## src/rtl/crypto_pkg.sv

```systemverilog
// Shared types for the image cipher datapath: pixel width, RGB triplet and decrypt FSM states.
package crypto_pkg;

    localparam int PIX_W = 8;

    typedef struct packed {
        logic [PIX_W-1:0] r;
        logic [PIX_W-1:0] g;
        logic [PIX_W-1:0] b;
    } rgb_t;

    typedef enum logic [1:0] {
        IDLE = 2'd0,
        RUN  = 2'd1,
        DONE = 2'd2
    } dec_state_t;

    function automatic rgb_t rgb_xor(input rgb_t a, input rgb_t k);
        return rgb_t'(a ^ k);
    endfunction

endpackage

```

## src/rtl/decrypt_stream_if.sv

```systemverilog
// Cipher-in / plaintext-out valid-ready pixel streams of the decrypt engine.
// slave is the engine side, master is the source/sink side.
interface decrypt_stream_if;
    import crypto_pkg::*;

    logic             c_valid;
    logic             c_ready;
    logic [PIX_W-1:0] c_r;
    logic [PIX_W-1:0] c_g;
    logic [PIX_W-1:0] c_b;
    logic             p_valid;
    logic             p_ready;
    logic [PIX_W-1:0] p_r;
    logic [PIX_W-1:0] p_g;
    logic [PIX_W-1:0] p_b;

    modport slave (
        input  c_valid, c_r, c_g, c_b, p_ready,
        output c_ready, p_valid, p_r, p_g, p_b
    );

    modport master (
        output c_valid, c_r, c_g, c_b, p_ready,
        input  c_ready, p_valid, p_r, p_g, p_b
    );

endinterface

```

## src/rtl/key_fifo.sv

```systemverilog
// Key-triplet FIFO: push visible to pop one cycle later (no bypass).
// Full/empty come from the registered count, so a push on a full FIFO is refused even with a pop.
module key_fifo
    import crypto_pkg::*;
#(
    parameter  int DEPTH = 4,
    localparam int AW    = $clog2(DEPTH),
    localparam int CW    = $clog2(DEPTH + 1)
) (
    input  logic          clk,
    input  logic          rst,
    input  logic          push,
    input  rgb_t          wdata,
    input  logic          pop,
    output rgb_t          rdata,
    output logic          full,
    output logic          empty,
    output logic [CW-1:0] count
);

    rgb_t          r_mem [DEPTH];
    logic [AW-1:0] r_wr_ptr;
    logic [AW-1:0] r_rd_ptr;
    logic [CW-1:0] r_count;
    logic          w_push;
    logic          w_pop;

    assign full   = (r_count == CW'(DEPTH));
    assign empty  = (r_count == '0);
    assign count  = r_count;
    assign rdata  = r_mem[r_rd_ptr];
    assign w_push = push & ~full;
    assign w_pop  = pop & ~empty;

    always_ff @(posedge clk) begin
        if (w_push) begin
            r_mem[r_wr_ptr] <= wdata;
        end
    end

    // DEPTH is a power of two, so the pointers wrap by natural overflow.
    always_ff @(posedge clk) begin
        if (rst) begin
            r_wr_ptr <= '0;
            r_rd_ptr <= '0;
            r_count  <= '0;
        end else begin
            if (w_push) r_wr_ptr <= r_wr_ptr + 1'b1;
            if (w_pop)  r_rd_ptr <= r_rd_ptr + 1'b1;
            case ({w_push, w_pop})
                2'b10:   r_count <= r_count + 1'b1;
                2'b01:   r_count <= r_count - 1'b1;
                default: r_count <= r_count;
            endcase
        end
    end

endmodule

```

## src/rtl/decrypt_stream.sv

```systemverilog
// XORs cipher pixels with queued keystream triplets; one pixel per cycle, result one cycle after accept.
// Stalls cipher input when no key is queued or the output register is held by sink backpressure.
module decrypt_stream
    import crypto_pkg::*;
#(
    parameter  int NUM_PIXELS = 65536,
    parameter  int KEY_DEPTH  = 4,
    localparam int CNT_W      = $clog2(NUM_PIXELS + 1),
    localparam int KCW        = $clog2(KEY_DEPTH + 1)
) (
    input  logic                 clk,
    input  logic                 rst,
    input  logic                 start,
    input  logic                 Key_ready,
    input  logic [PIX_W-1:0]     R_random,
    input  logic [PIX_W-1:0]     G_random,
    input  logic [PIX_W-1:0]     B_random,
    output logic                 key_hold,
    decrypt_stream_if.slave      bus,
    output logic [CNT_W-1:0]     pix_count,
    output logic                 done,
    output logic                 key_overflow
);

    dec_state_t       r_state;
    dec_state_t       w_state_nxt;
    rgb_t             w_key;
    rgb_t             w_cipher;
    logic             w_full;
    logic             w_empty;
    logic [KCW-1:0]   w_key_cnt;
    logic             w_c_hs;
    logic             w_p_hs;
    logic             w_last_out;
    logic             w_frame_taken;
    logic [CNT_W:0]   w_accepted;
    logic             r_p_valid;
    rgb_t             r_p_dat;
    logic [CNT_W-1:0] r_pix_count;
    logic             r_key_ovf;

    key_fifo #(.DEPTH(KEY_DEPTH)) u_key_fifo (
        .clk   (clk),
        .rst   (rst),
        .push  (Key_ready),
        .wdata ({R_random, G_random, B_random}),
        .pop   (w_c_hs),
        .rdata (w_key),
        .full  (w_full),
        .empty (w_empty),
        .count (w_key_cnt)
    );

    // Pixels delivered plus the one parked in the output register; once this reaches
    // a full frame no more cipher is taken, so the register is empty on entering DONE.
    assign w_accepted    = {1'b0, r_pix_count} + {{CNT_W{1'b0}}, r_p_valid};
    assign w_frame_taken = (w_accepted >= (CNT_W + 1)'(NUM_PIXELS));

    assign w_cipher    = {bus.c_r, bus.c_g, bus.c_b};
    assign bus.c_ready = (r_state == RUN) & ~w_empty & (~r_p_valid | bus.p_ready) & ~w_frame_taken;
    assign w_c_hs      = bus.c_valid & bus.c_ready;
    assign w_p_hs      = r_p_valid & bus.p_ready;
    assign w_last_out  = w_p_hs & (r_pix_count == CNT_W'(NUM_PIXELS - 1));

    always_comb begin
        w_state_nxt = r_state;
        case (r_state)
            IDLE:    if (start)      w_state_nxt = RUN;
            RUN:     if (w_last_out) w_state_nxt = DONE;
            DONE:    if (start)      w_state_nxt = RUN;
            default:                 w_state_nxt = IDLE;
        endcase
    end

    always_ff @(posedge clk) begin
        if (rst) begin
            r_state     <= IDLE;
            r_p_valid   <= 1'b0;
            r_p_dat     <= '0;
            r_pix_count <= '0;
            r_key_ovf   <= 1'b0;
        end else begin
            r_state <= w_state_nxt;

            if (w_c_hs) begin
                r_p_valid <= 1'b1;
                r_p_dat   <= rgb_xor(w_cipher, w_key);
            end else if (bus.p_ready) begin
                r_p_valid <= 1'b0;
            end

            if (r_state == DONE && start) begin
                r_pix_count <= '0;
            end else if (w_p_hs && r_pix_count != CNT_W'(NUM_PIXELS)) begin
                r_pix_count <= r_pix_count + 1'b1;
            end

            if (Key_ready && w_full) begin
                r_key_ovf <= 1'b1;
            end
        end
    end

    assign key_hold     = (w_key_cnt == KCW'(KEY_DEPTH));
    assign bus.p_valid  = r_p_valid;
    assign bus.p_r      = r_p_dat.r;
    assign bus.p_g      = r_p_dat.g;
    assign bus.p_b      = r_p_dat.b;
    assign pix_count    = r_pix_count;
    assign done         = (r_state == DONE);
    assign key_overflow = r_key_ovf;

endmodule

```

## src/flat_wrapper.sv

```systemverilog
// flat-port wrapper written by rule: the top's interface ports become plain ports
module decrypt_stream_flat import crypto_pkg::*;
#(
    parameter  int NUM_PIXELS = 65536,
    parameter  int KEY_DEPTH  = 4,
    localparam int CNT_W      = $clog2(NUM_PIXELS + 1),
    localparam int KCW        = $clog2(KEY_DEPTH + 1)
)
  (clk, rst, start, Key_ready, R_random, G_random, B_random, key_hold, pix_count, done, key_overflow, bus_c_valid, bus_c_r, bus_c_g, bus_c_b, bus_p_ready, bus_c_ready, bus_p_valid, bus_p_r, bus_p_g, bus_p_b);
  decrypt_stream_if bus_i ();
  input  logic clk;
  input  logic rst;
  input  logic start;
  input  logic Key_ready;
  input  logic [PIX_W-1:0] R_random;
  input  logic [PIX_W-1:0] G_random;
  input  logic [PIX_W-1:0] B_random;
  output logic key_hold;
  output logic [CNT_W-1:0] pix_count;
  output logic done;
  output logic key_overflow;
  input wire logic [$bits(bus_i.c_valid)-1:0] bus_c_valid;
  input wire logic [$bits(bus_i.c_r)-1:0] bus_c_r;
  input wire logic [$bits(bus_i.c_g)-1:0] bus_c_g;
  input wire logic [$bits(bus_i.c_b)-1:0] bus_c_b;
  input wire logic [$bits(bus_i.p_ready)-1:0] bus_p_ready;
  output wire logic [$bits(bus_i.c_ready)-1:0] bus_c_ready;
  output wire logic [$bits(bus_i.p_valid)-1:0] bus_p_valid;
  output wire logic [$bits(bus_i.p_r)-1:0] bus_p_r;
  output wire logic [$bits(bus_i.p_g)-1:0] bus_p_g;
  output wire logic [$bits(bus_i.p_b)-1:0] bus_p_b;
  assign bus_i.c_valid = bus_c_valid;
  assign bus_i.c_r = bus_c_r;
  assign bus_i.c_g = bus_c_g;
  assign bus_i.c_b = bus_c_b;
  assign bus_i.p_ready = bus_p_ready;
  assign bus_c_ready = bus_i.c_ready;
  assign bus_p_valid = bus_i.p_valid;
  assign bus_p_r = bus_i.p_r;
  assign bus_p_g = bus_i.p_g;
  assign bus_p_b = bus_i.p_b;
  decrypt_stream #(.NUM_PIXELS(NUM_PIXELS), .KEY_DEPTH(KEY_DEPTH)) u_core (.clk(clk), .rst(rst), .start(start), .Key_ready(Key_ready), .R_random(R_random), .G_random(G_random), .B_random(B_random), .key_hold(key_hold), .bus(bus_i), .pix_count(pix_count), .done(done), .key_overflow(key_overflow));
endmodule
```

## config.mk

```make
export PLATFORM = asap7
export DESIGN_NAME = decrypt_stream_flat
export DESIGN_NICKNAME = d
export VERILOG_FILES = /design/src/rtl/crypto_pkg.sv /design/src/rtl/decrypt_stream_if.sv /design/src/rtl/key_fifo.sv /design/src/rtl/decrypt_stream.sv /design/src/flat_wrapper.sv
export SDC_FILE = /design/constraint.sdc
export NUM_CORES = 1
export LEC_CHECK = 0
export ABC_AREA = 1
export ABC_CLOCK_PERIOD_IN_PS = 560
export BUFFER_PORTS_ARGS = -buffer_cell BUFx2_ASAP7_75t_R
export CORE_UTILIZATION = 50
export CORNER = BC
export CTS_CLUSTER_DIAMETER = 5
export CTS_CLUSTER_SIZE = 10
export DETAILED_ROUTE_END_ITERATION = 8
export GPL_TIMING_DRIVEN = 0
export PLACE_DENSITY_LB_ADDON = 0.25
export REMOVE_ABC_BUFFERS = 1
export SLEW_MARGIN = 40
export SYNTH_ARGS = -nofsm -noshare
export SYNTH_HDL_FRONTEND = slang
export SYNTH_SLANG_ARGS = --single-unit
export TNS_END_PERCENT = 50
```

## constraint.sdc

```tcl
# times in ps, capacitances in fF
create_clock -name clk -period 560 [get_ports clk]
set_clock_uncertainty 10 [all_clocks]
set_input_delay 28 -clock clk [delete_from_list [all_inputs] [get_ports clk]]
set_output_delay 28 -clock clk [all_outputs]
set_load 5 [all_outputs]
```

==> out/metrics.csv, run 1 <==
stage,metric,value,unit
critical_path,arrival,388,ps
job,drv_cap,0,
floorplanning,rows,52,
worst_hold_path,hold_start,bus_c_valid,
critical_path,r2r-end,u_core.bus.p_r[0],
clocking,cts.root.buffer_cell,BUFx4,
detailed_routing,wl_per_cell,1.68,um
yosys,syn-cell-area,102,um2
grt,grt_max_degree,50,
place,hpwl,1200,um
critical_path,rrSetupSlack,215,ps
yosys,synth-async-reset-ratio,0,%
worst_hold_path,whs_path_depth,5,
clocking,clock_latency,61,ps
clocking,cts_buffer_depth,2,
finish,finish.net_count,1069,
clocking,cts_sinks,150,
timing,slew_violations,0,
detailed_routing,first_pass_iters,3,
place,gp_congestion,0.539,
pwr,powerDensity,11200,mW/mm2
yosys,synth_seq_cells,150,
grt,grt_pass1_wl,3130,um
timing,worst_slew_pin_slew,175,ps
timing,hold_ws,5.32,ps
grt,grt_pass1_vias,7079,
detailed_routing,drt_iter0_markers,96,
finish,drive_above_1_share,43.6,%
floorplanning,die_x,16.3,um
detailed_routing,drc,0,
clocking,cts_setup_buffers,0,
critical_path,cp_max_fo,49,
pwr,peakVddDrop,0.00318,V
critical_path,crit_cells,7,
timing,finalCritPeriodShare,61.6,%
critical_path,rr_worst_depth,7,
floorplanning,initial_core_util,51.1,%
yosys,synthCells,801,
clocking,clk_pin_slew_worst_paths,12,ps
yosys,yosys.cell_types.count,30,
critical_path,max_stage_delay,98,ps
clocking,h-tree-depth,4,
detailed_routing,wl,1900,um
floorplanning,die_area,266,um2
critical_path,end_kind,register,
critical_path,crit_chain,INVx2 > AO21x1 > AO21x1 > NAND2x1 > XOR2x2 > OA21x2 > OA21x2,
critical_path,crit_family,flip-flops,
timing,relSlewSlack,45.2,%
timing,final_hold_viol_count,0,
critical_path,worst-path-buf-inv,1,
run_status,status,"complete, no violations",
place,io_buffers,99,
timing,min_period,345,ps
floorplanning,die_height,16.3,um
grt,grt_overflow,0,
detailed_routing,vias_per_cell,6.35,
yosys,yosys_warnings,1,
floorplanning,ios,100,
floorplanning,coreArea,200,um2
finish,area_delta_synth_final,23.6,%
yosys,seq_area_frac_synth,42.8,%
timing,fmax,2.90,GHz
timing,setup_tns,0,ps
critical_path,cp-start-kind,register,
detailed_routing,ant_nets,0,
clocking,cts_tree,built,
yosys,ys.flop_type,DFFHQNx1,
worst_hold_path,holdCritPathClass,in2reg,
critical_path,required,603,ps
worst_hold_path,holdPathEnd,u_core.u_key_fifo.count[1],
critical_path,path_class,reg2reg,
timing,finalSetupViolations,0,
pwr,total_power,1.41,mW
timing,rsz0062_at_grt,false,
detailed_routing,vias,7170,
grt,grt_usage,8.95,%
critical_path,slowest_stage,DFFHQNx2,
yosys,avgSynthCellArea,0.128,um2
finish,n_antenna_cell,0,
pwr,leakage,81.0,nW
clocking,numCtsBuffers,17,
[routing by layer]
metal  routed length, um  global-route usage [%]  vias to the layer above
M1                     -                       -                     3019
M2                   765                    19.7                     3815
M3                   937                    18.7                      271
M4                   144                    2.67                       65
M5                    50                    2.43                        0
M6                     0                       0                        0
M7                     0                       0                        -
[cells in the mapped netlist (2+ instances only)]
cell type	instances	area, um2
NAND3x1	3	0.481
AND4x1	2	0.204
XOR2x1	2	0.350
BUFx6f	4	0.583
OA211x2	4	0.467
AND3x1	16	1.40
INVx1	88	3.85
BUFx2	41	2.99
OAI21x1	6	0.700
NOR2x2	5	0.729
DFFHQNx1	150	43.7
INVx3	2	0.146
AOI21x1	11	1.28
OA21x2	117	11.9
NAND2x2	2	0.292
AND5x1	2	0.233
NOR2x1	61	5.34
NAND3x2	2	0.583
AO21x1	141	12.3
NAND2x1	100	8.75
XOR2x2	25	4.01
AND2x2	9	0.787
[power breakdown]
group | switching (mW) | internal, mW | leakage [nW]
Combinational | 0.137 | 0.220 | 52.9
Sequential | 0.0641 | 0.564 | 22.9
Clock | 0.158 | 0.266 | 5.25
[placed cells by master, fill, tap and decap left out, types with 2 or more instances in the layout]
cell / n
BUFx2: 233
INVx1: 87
OAI21x1: 6
INVx3: 6
BUFx10: 17
AND3x1: 15
NAND2x1: 97
AND5x1: 2
NAND3x1: 3
AOI21x1: 11
NAND3x2: 2
BUFx4f: 5
BUFx24: 3
AND2x2: 9
XOR2x1: 2
OA211x2: 4
OA21x2: 117
NOR2x2: 5
BUFx6f: 2
AND4x1: 2
NOR2x1: 61
AO21x1: 141
AND3x2: 2
BUFx12f: 4
XOR2x2: 25
DFFHQNx1: 149
NAND2x2: 5
[worst max path at each step]
stage,from,endpoint,slack (ps)
final,register,u_core.bus.p_r[0],215
after global routing,register,u_core.bus.p_b[7],210
after CTS,register,u_core.bus.p_g[4],221
after detailed placement,register,u_core.bus.p_g[4],218
after global placement,register,u_core.bus.p_r[6],72
after floorplan,register,u_core.bus.p_b[0],171
[timing repair]
action,in CTS,in global routing
hold endpoints to repair,125,3
hold buffers,130,3
resized for setup,0,0
[flip-flops by register name, summed over array words and instances, names as in the netlist, named ones only]
name and flops:
u_core.bus.p_b 8, u_core.bus.p_g 8, u_core.bus.p_r 8, u_core.bus.p_valid 1, u_core.key_overflow 1, u_core.pix_count 17
u_core.r_state 2, u_core.u_key_fifo.count 3, u_core.u_key_fifo.r_mem 96, u_core.u_key_fifo.r_rd_ptr 2, u_core.u_key_fifo.r_wr_ptr 2
[cell type report]
type | instances | area [um2]
clock inverter | 4 | 0.292
sequential | 150 | 43.8
multi-input combinational | 514 | 50.8
tap | 104 | 3.03
clock buffer | 26 | 5.34
timing repair buffer | 240 | 18.8
inverter | 92 | 4.32
fill | 1065 | 73.8
[stage by stage]
step                      util [%]  cells  setup slack [ps]  area, um2
after floorplan                  -    756               171       98.7
after global placement        54.4    959              71.9        109
after detailed placement      55.5    967               218        111
after CTS                     63.0   1127               221        126
after global routing          63.1   1130               210        126
final                         63.1   1130               215        126
[worst register-to-register path, stage delays in order, from the launching register on]
cell and delay (ps):
DFFHQNx2 98, INVx2 88, AO21x1 59, AO21x1 18, NAND2x1 10, XOR2x2 25, OA21x2 15, OA21x2 16
[cells by family (layout without fill, tap and decap cells)]
group                  Yosys count  after routing  share of synthesized area [%]
XOR/XNOR                        27             27                           4.26
flip-flops                     150            150                           42.8
AO/OA/AOI/OAI                  280            280                           26.3
buffers and inverters          137            362                           7.70
AND/OR/NAND/NOR                207            207                           18.9
(Power assumes the default switching activity.)
==> run 2, diff against run 1 <==
--- a/config.mk
+++ b/config.mk
@@ -5,8 +5,8 @@
 export SDC_FILE = /design/constraint.sdc
 export NUM_CORES = 1
 export LEC_CHECK = 0
-export ABC_AREA = 1
-export ABC_CLOCK_PERIOD_IN_PS = 560
+export ABC_AREA = 0
+export ABC_CLOCK_PERIOD_IN_PS = 320
 export BUFFER_PORTS_ARGS = -buffer_cell BUFx2_ASAP7_75t_R
 export CORE_UTILIZATION = 50
 export CORNER = BC
==> constraint.sdc (replaced) <==
# times in ps, capacitances in fF
create_clock -name clk -period 320 [get_ports clk]
set_clock_uncertainty 10 [all_clocks]
set_input_delay 16 -clock clk [delete_from_list [all_inputs] [get_ports clk]]
set_output_delay 16 -clock clk [all_outputs]
set_load 5 [all_outputs]
==> run 2 against run 1 <==
Compared with the run above: critical path depth stayed put; global-route usage decreased by 0.13 points; clock power grew 100%; largest cell class unchanged.
==> out/metrics.csv, run 2 <==
stage,metric,value,unit,change
detailed_routing,wl_per_cell,1.53,um,-9.1%
yosys,ys.flop_type,DFFHQNx1,,
floorplanning,coreArea,199,um2,-0.76%
detailed_routing,drt_iter0_markers,134,,+40%
detailed_routing,ant_nets,0,,unchanged
finish,n_antenna_cell,0,,unchanged
yosys,synth-compound-area-share,21.6,%,-4.7 points
timing,timing.final.ws_setup,31.9,ps,-183 ps
yosys,seq_area_frac_synth,43.3,%,+0.55 points
clocking,clk_pin_slew_worst_paths,13,ps,about the same
floorplanning,die_height,16.2,um,-0.56%
pwr,total_power,2.72,mW,+93%
yosys,synth_seq_cells,150,,unchanged
critical_path,cp-start-kind,register,,
yosys,avgSynthCellArea,0.127,um2,-0.65%
timing,rsz0062_at_grt,false,,
critical_path,rr_worst_depth,7,,unchanged
finish,largest_register,u_core.u_key_fifo.r_mem,,
yosys,yosys.area_share.simple,21.7,%,+2.7 points
place,dpl_worst_slack,-24.4,ps,-242 ps
detailed_routing,first_pass_iters,4,,+1
clocking,cts_tree,built,,
yosys,synth_area_leaders,"DFFHQNx1 43%, AO21x1 11%, NOR2x1 8.8%",,
timing,worst_slew_pin_slew,168,ps,-7.64 ps
yosys,syn-cell-area,101,um2,-1.3%
timing,min_period,288,ps,-56.8 ps
grt,grt_max_degree,49,,-2.0%
worst_hold_path,holdCritPathClass,in2reg,,
timing,finalCritPeriodShare,90.0,%,+28 points
clocking,numCtsBuffers,17,,unchanged
critical_path,slowest_stage,DFFHQNx3,,
detailed_routing,wl,1830,um,-3.7%
critical_path,arrival,334,ps,-54 ps
yosys,synthCells,796,,-0.62%
finish,num-fill-cells,1055,,-0.94%
yosys,netlist_top_cells_count,"150 x DFFHQNx1, 122 x AO21x1, 102 x NOR2x1",,
floorplanning,rows,52,,unchanged
yosys,yosys_warnings,1,,unchanged
finish,layout_commonest_cell,BUFx2,,
critical_path,end_kind,register,,
clocking,cts_sinks,150,,unchanged
finish,most-common-layout-cells,"301 x BUFx2, 148 x DFFHQNx1, 122 x AO21x1",,
yosys,yosys.cell_types.count,27,,-10%
timing,final_hold_viol_count,0,,unchanged
detailed_routing,drc,0,,unchanged
place,hpwl,1110,um,-7.5%
timing,fmax,3.47,GHz,+20%
finish,drive_above_1_share,44.4,%,+0.85 points
worst_hold_path,whs_path_depth,5,,unchanged
critical_path,max_stage_delay,80,ps,-18 ps
clocking,cts_buffer_depth,2,,unchanged
grt,grt_pass1_vias,7176,,+1.4%
floorplanning,ios,100,,unchanged
place,io_buffers,99,,unchanged
floorplanning,die_x,16.2,um,-0.56%
pwr,powerDensity,20500,mW/mm2,+83%
grt,grt_overflow,0,,unchanged
grt,grt_usage,8.82,%,-0.13 points
pwr,peakVddDrop,0.00681,V,+110%
critical_path,path_class,reg2reg,,
finish,finish.net_count,1133,,+6.0%
yosys,synth-async-reset-ratio,0,%,unchanged
critical_path,required,366,ps,-237 ps
yosys,synth_top_area_share,43.3,%,+0.55 points
clocking,cts.root.buffer_cell,BUFx4,,
finish,largest_register_ffs,96,,unchanged
floorplanning,initial_core_util,50.8,%,-0.26 points
job,drv_cap,0,,unchanged
yosys,synth_area_leader_cell,DFFHQNx1,,
detailed_routing,vias_per_cell,6.12,,-3.6%
critical_path,crit_chain,BUFx16f > BUFx16f > OA211x2 > AO21x1 > XOR2x2 > BUFx2 > OA211x2,,
timing,finalSetupViolations,0,,unchanged
finish,final_core_util,66.8,%,+3.7 points
place,gp_congestion,0.539,,about the same
clocking,clock_latency,65,ps,+4 ps
yosys,synth.most_common_cell,DFFHQNx1,,
critical_path,cp_max_fo,36,,-27%
timing,relSlewSlack,47.6,%,+2.4 points
clocking,h-tree-depth,4,,unchanged
yosys,synthXorXnorAreaFrac,5.24,%,+0.98 points
detailed_routing,vias,7316,,+2.0%
finish,area_delta_synth_final,31.4,%,
floorplanning,die_area,263,um2,-1.1%
pwr,leakage,85.7,nW,+5.7%
grt,grt_pass1_wl,3080,um,-1.5%
timing,slew_violations,0,,unchanged
run_status,status,"complete, no violations",,
yosys,synth_comb_area_leader,simple AND/OR/NAND/NOR gates,,
yosys,synth_fa_ha_area_share,0,%,unchanged
run 2: per-layer routing:
metal	track usage [%]	wire [um]
M2	19.5	744
M3	18.2	894
M4	2.48	130
M5	2.81	57
M6	0	0
M7	0	0
run 2: report_power, final:
part | internal (mW) | switching (mW) | total, mW | leakage (nW)
clock network | 0.527 | 0.325 | 0.852 | 6.31
logic | 0.442 | 0.252 | 0.695 | 55.9
registers | 1.02 | 0.145 | 1.17 | 23.4
run 2: critical path, delay by kind of cell, from the launching register on:
family          cells  cell delay (ps)
compound gates      3               65
xor+xnor            1               25
buf+inv             3               76
flops               1               80
run 2: layout make-up:
class / count / area, um2 / share of cell area, %
timing repair buffer: 311 / 25.0 / 18.8
clock buffer: 23 / 5.58 / 4.21
tap: 104 / 3.03 / 2.29
clock inverter: 9 / 1.84 / 1.38
inverter: 101 / 4.45 / 3.35
sequential: 150 / 43.8 / 33.0
multi-input combinational: 498 / 49.0 / 36.9
run 2: logic make-up (layout without fill, tap and decap cells):
kind of cell    count (synthesis)  after routing
compound gates                220            220
flops                         150            150
buf+inv                       148            444
simple gates                  245            245
xor+xnor                       33             33
run 2: worst paths after layout:
kind                                        from                              to  slack, ps
setup reg to reg                        register               u_core.bus.p_r[4]         32
hold reg to reg   u_core.u_key_fifo.r_mem[3][10]  u_core.u_key_fifo.r_mem[3][10]         35
setup / recovery                        register               u_core.bus.p_r[4]         32
hold / removal                        bus_c_b[4]               u_core.bus.p_b[4]          3
run 2: stage by stage:
step                hold slack [ps]  std cells  instance area (um2)  setup TNS [ps]
global route                  0.423       1196                  133               0
CTS                           0.379       1190                  132               0
detailed placement             22.6        962                  111            -545
global placement               22.5        952                  107           -2919
finish                         3.43       1196                  133               0
floorplan                     0.734        749                 97.1           -1660
run 2: timing repair:
action                                  CTS  global route
hold buffers                            196             6
hold endpoints to repair                147             6
endpoints found under the setup margin   24             3
resized for setup                         1             1
setup buffers                             0             0
==> run 3, diff against run 2 <==
==> constraint.sdc (replaced) <==
# times in ps, capacitances in fF
create_clock -name clk -period 320 [get_ports clk]
set_clock_uncertainty 10 [all_clocks]
set_input_delay 48 -clock clk [delete_from_list [all_inputs] [get_ports clk]]
set_output_delay 48 -clock clk [all_outputs]
set_load 5 [all_outputs]
==> run 3 against run 2 <==
Compared with the run above: global-route usage down 0.73 points; cell count down 14%; maximum frequency down 3.4%; sequential cell count unchanged; core utilization down 6.0 points; clock power about the same; non-clock buffer count down 162; sequential power about the same; via count down 9.8%; first-iteration DRC count up 13%; design area down 8.9%; wire length down 7.3%.
==> out/metrics.csv, run 3 (synthesized netlist as in run 2, its figures left out) <==
stage,metric,value,unit,change
pwr,total_power,2.62,mW,-3.7%
pwr,powerDensity,21600,mW/mm2,+5.7%
floorplanning,rows,52,,unchanged
clocking,numCtsBuffers,17,,unchanged
grt,grt_usage,8.09,%,-0.73 points
critical_path,required,365,ps,about the same
critical_path,end_kind,register,,
timing,slew_violations,0,,unchanged
timing,min_period,298,ps,+10.1 ps
finish,drive_above_1_share,34.6,%,-9.8 points
run_status,status,"complete, no violations",,
timing,rsz0062_at_grt,false,,
place,hpwl,1110,um,unchanged
floorplanning,ios,100,,unchanged
floorplanning,die_height,16.2,um,unchanged
finish,finish.net_count,971,,-14%
timing,worst_slew_pin_slew,170,ps,+2.48 ps
detailed_routing,drt_iter0_markers,152,,+13%
finish,area_delta_synth_final,19.7,%,
timing,timing.final.ws_setup,21.8,ps,-10.1 ps
clocking,cts_tree,built,,
detailed_routing,m3WireLength,796,um,-11%
floorplanning,coreArea,199,um2,unchanged
pwr,leakage,78.5,nW,-8.4%
finish,largest_register,u_core.u_key_fifo.r_mem,,
clocking,cts_buffer_depth,2,,unchanged
finish,largest_register_ffs,96,,unchanged
place,io_buffers,99,,unchanged
place,dpl_worst_slack,-24.4,ps,unchanged
timing,fmax,3.35,GHz,-3.4%
worst_hold_path,holdCritPathClass,in2reg,,
grt,grt_overflow,0,,unchanged
place,gp_congestion,0.539,,unchanged
detailed_routing,drc,0,,unchanged
clocking,cts_sinks,150,,unchanged
detailed_routing,wl_per_cell,1.64,um,+7.2%
finish,layout_commonest_cell,DFFHQNx1,,
pwr,peakVddDrop,0.00659,V,-3.2%
grt,grt_pass1_wl,2780,um,-9.7%
clocking,h-tree-depth,4,,unchanged
timing,relSlewSlack,46.9,%,-0.77 points
grt,grt_pass1_vias,6233,,-13%
detailed_routing,drt-m2-wl,724,um,-2.7%
job,drv_cap,0,,unchanged
timing,finalSetupViolations,0,,unchanged
detailed_routing,vias,6597,,-9.8%
critical_path,cp-start-kind,register,,
critical_path,arrival,343,ps,+10 ps
detailed_routing,first_pass_iters,4,,unchanged
detailed_routing,wl_m4,111,um,-15%
clocking,clk_pin_slew_worst_paths,14,ps,about the same
finish,most-common-layout-cells,"149 x DFFHQNx1, 139 x BUFx2, 122 x AO21x1",,
clocking,clock_latency,64,ps,about the same
grt,grt_max_degree,49,,unchanged
clocking,cts.root.buffer_cell,BUFx4,,
timing,final_hold_viol_count,0,,unchanged
floorplanning,die_x,16.2,um,unchanged
clocking,cts_setup_buffers,0,,unchanged
finish,n_antenna_cell,0,,unchanged
floorplanning,die_area,263,um2,unchanged
critical_path,path_class,reg2reg,,
detailed_routing,ant_nets,0,,unchanged
detailed_routing,vias_per_cell,6.38,,+4.3%
floorplanning,initial_core_util,50.8,%,unchanged
worst_hold_path,hold_start,B_random[0],,
timing,finalCritPeriodShare,93.2,%,+3.1 points
detailed_routing,wl,1690,um,-7.3%
finish,num-fill-cells,1079,,+2.3%
critical_path,cp_max_fo,25,,-31%
run 3: through the flow:
step                setup TNS [ps]  hold slack, ps  utilization, %  cell area [um2]  instances
finish                           0            3.08            60.8              121       1034
floorplan                    -1660            32.7               -             97.1        749
detailed placement            -545            34.9            55.6              111        962
CTS                              0          0.0396            60.4              120       1023
global placement             -2919            34.9            54.1              107        952
global route                     0          0.0282            60.8              121       1034
run 3: path summary, 6_finish.rpt:
check,to,cells past startpoint,slack (ps)
worst max-delay path,u_core.bus.p_r[4],5,22
worst min-delay path,u_core.u_key_fifo.r_mem[1][0],3,3
worst max register to register,u_core.bus.p_r[4],5,22
worst min register to register,register,2,35
run 3: worst max-delay path: stages (launching register included):
cell and delay (ps):
DFFHQNx1 103, INVx2 58, OA211x2 52, AO21x1 19
XOR2x2 25, OA211x2 18
run 3: report_power, final:
group	leakage (nW)	internal, mW	switching [mW]	total, mW
clock network	6.31	0.527	0.325	0.852
registers	23.4	1.02	0.145	1.17
logic	48.8	0.368	0.226	0.594
total	78.5	1.92	0.696	2.62
run 3: layer usage:
metal	track usage, %	share of wire (%)	up-vias
M1	-	-	2826
M2	18.4	43	3473
M3	15.9	47	231
M4	2.45	6.6	67
M5	2.89	3.5	0
M6	0	0	0
M7	0	0	-
run 3: what timing repair did:
action,in CTS,in global routing
setup endpoints to repair,24,0
hold endpoints to repair,100,27
resized for setup,1,0
hold buffers,29,11
run 3: final cells by class:
class / instances / area [um2] / area share [%]
clock buffers: 23 / 5.58 / 4.62
clock inverters: 9 / 1.84 / 1.52
inverters: 101 / 4.45 / 3.68
multi-input cells: 498 / 49.0 / 40.6
flip-flops and latches: 150 / 43.8 / 36.2
well taps: 104 / 3.03 / 2.51
repair buffers: 149 / 13.2 / 10.9
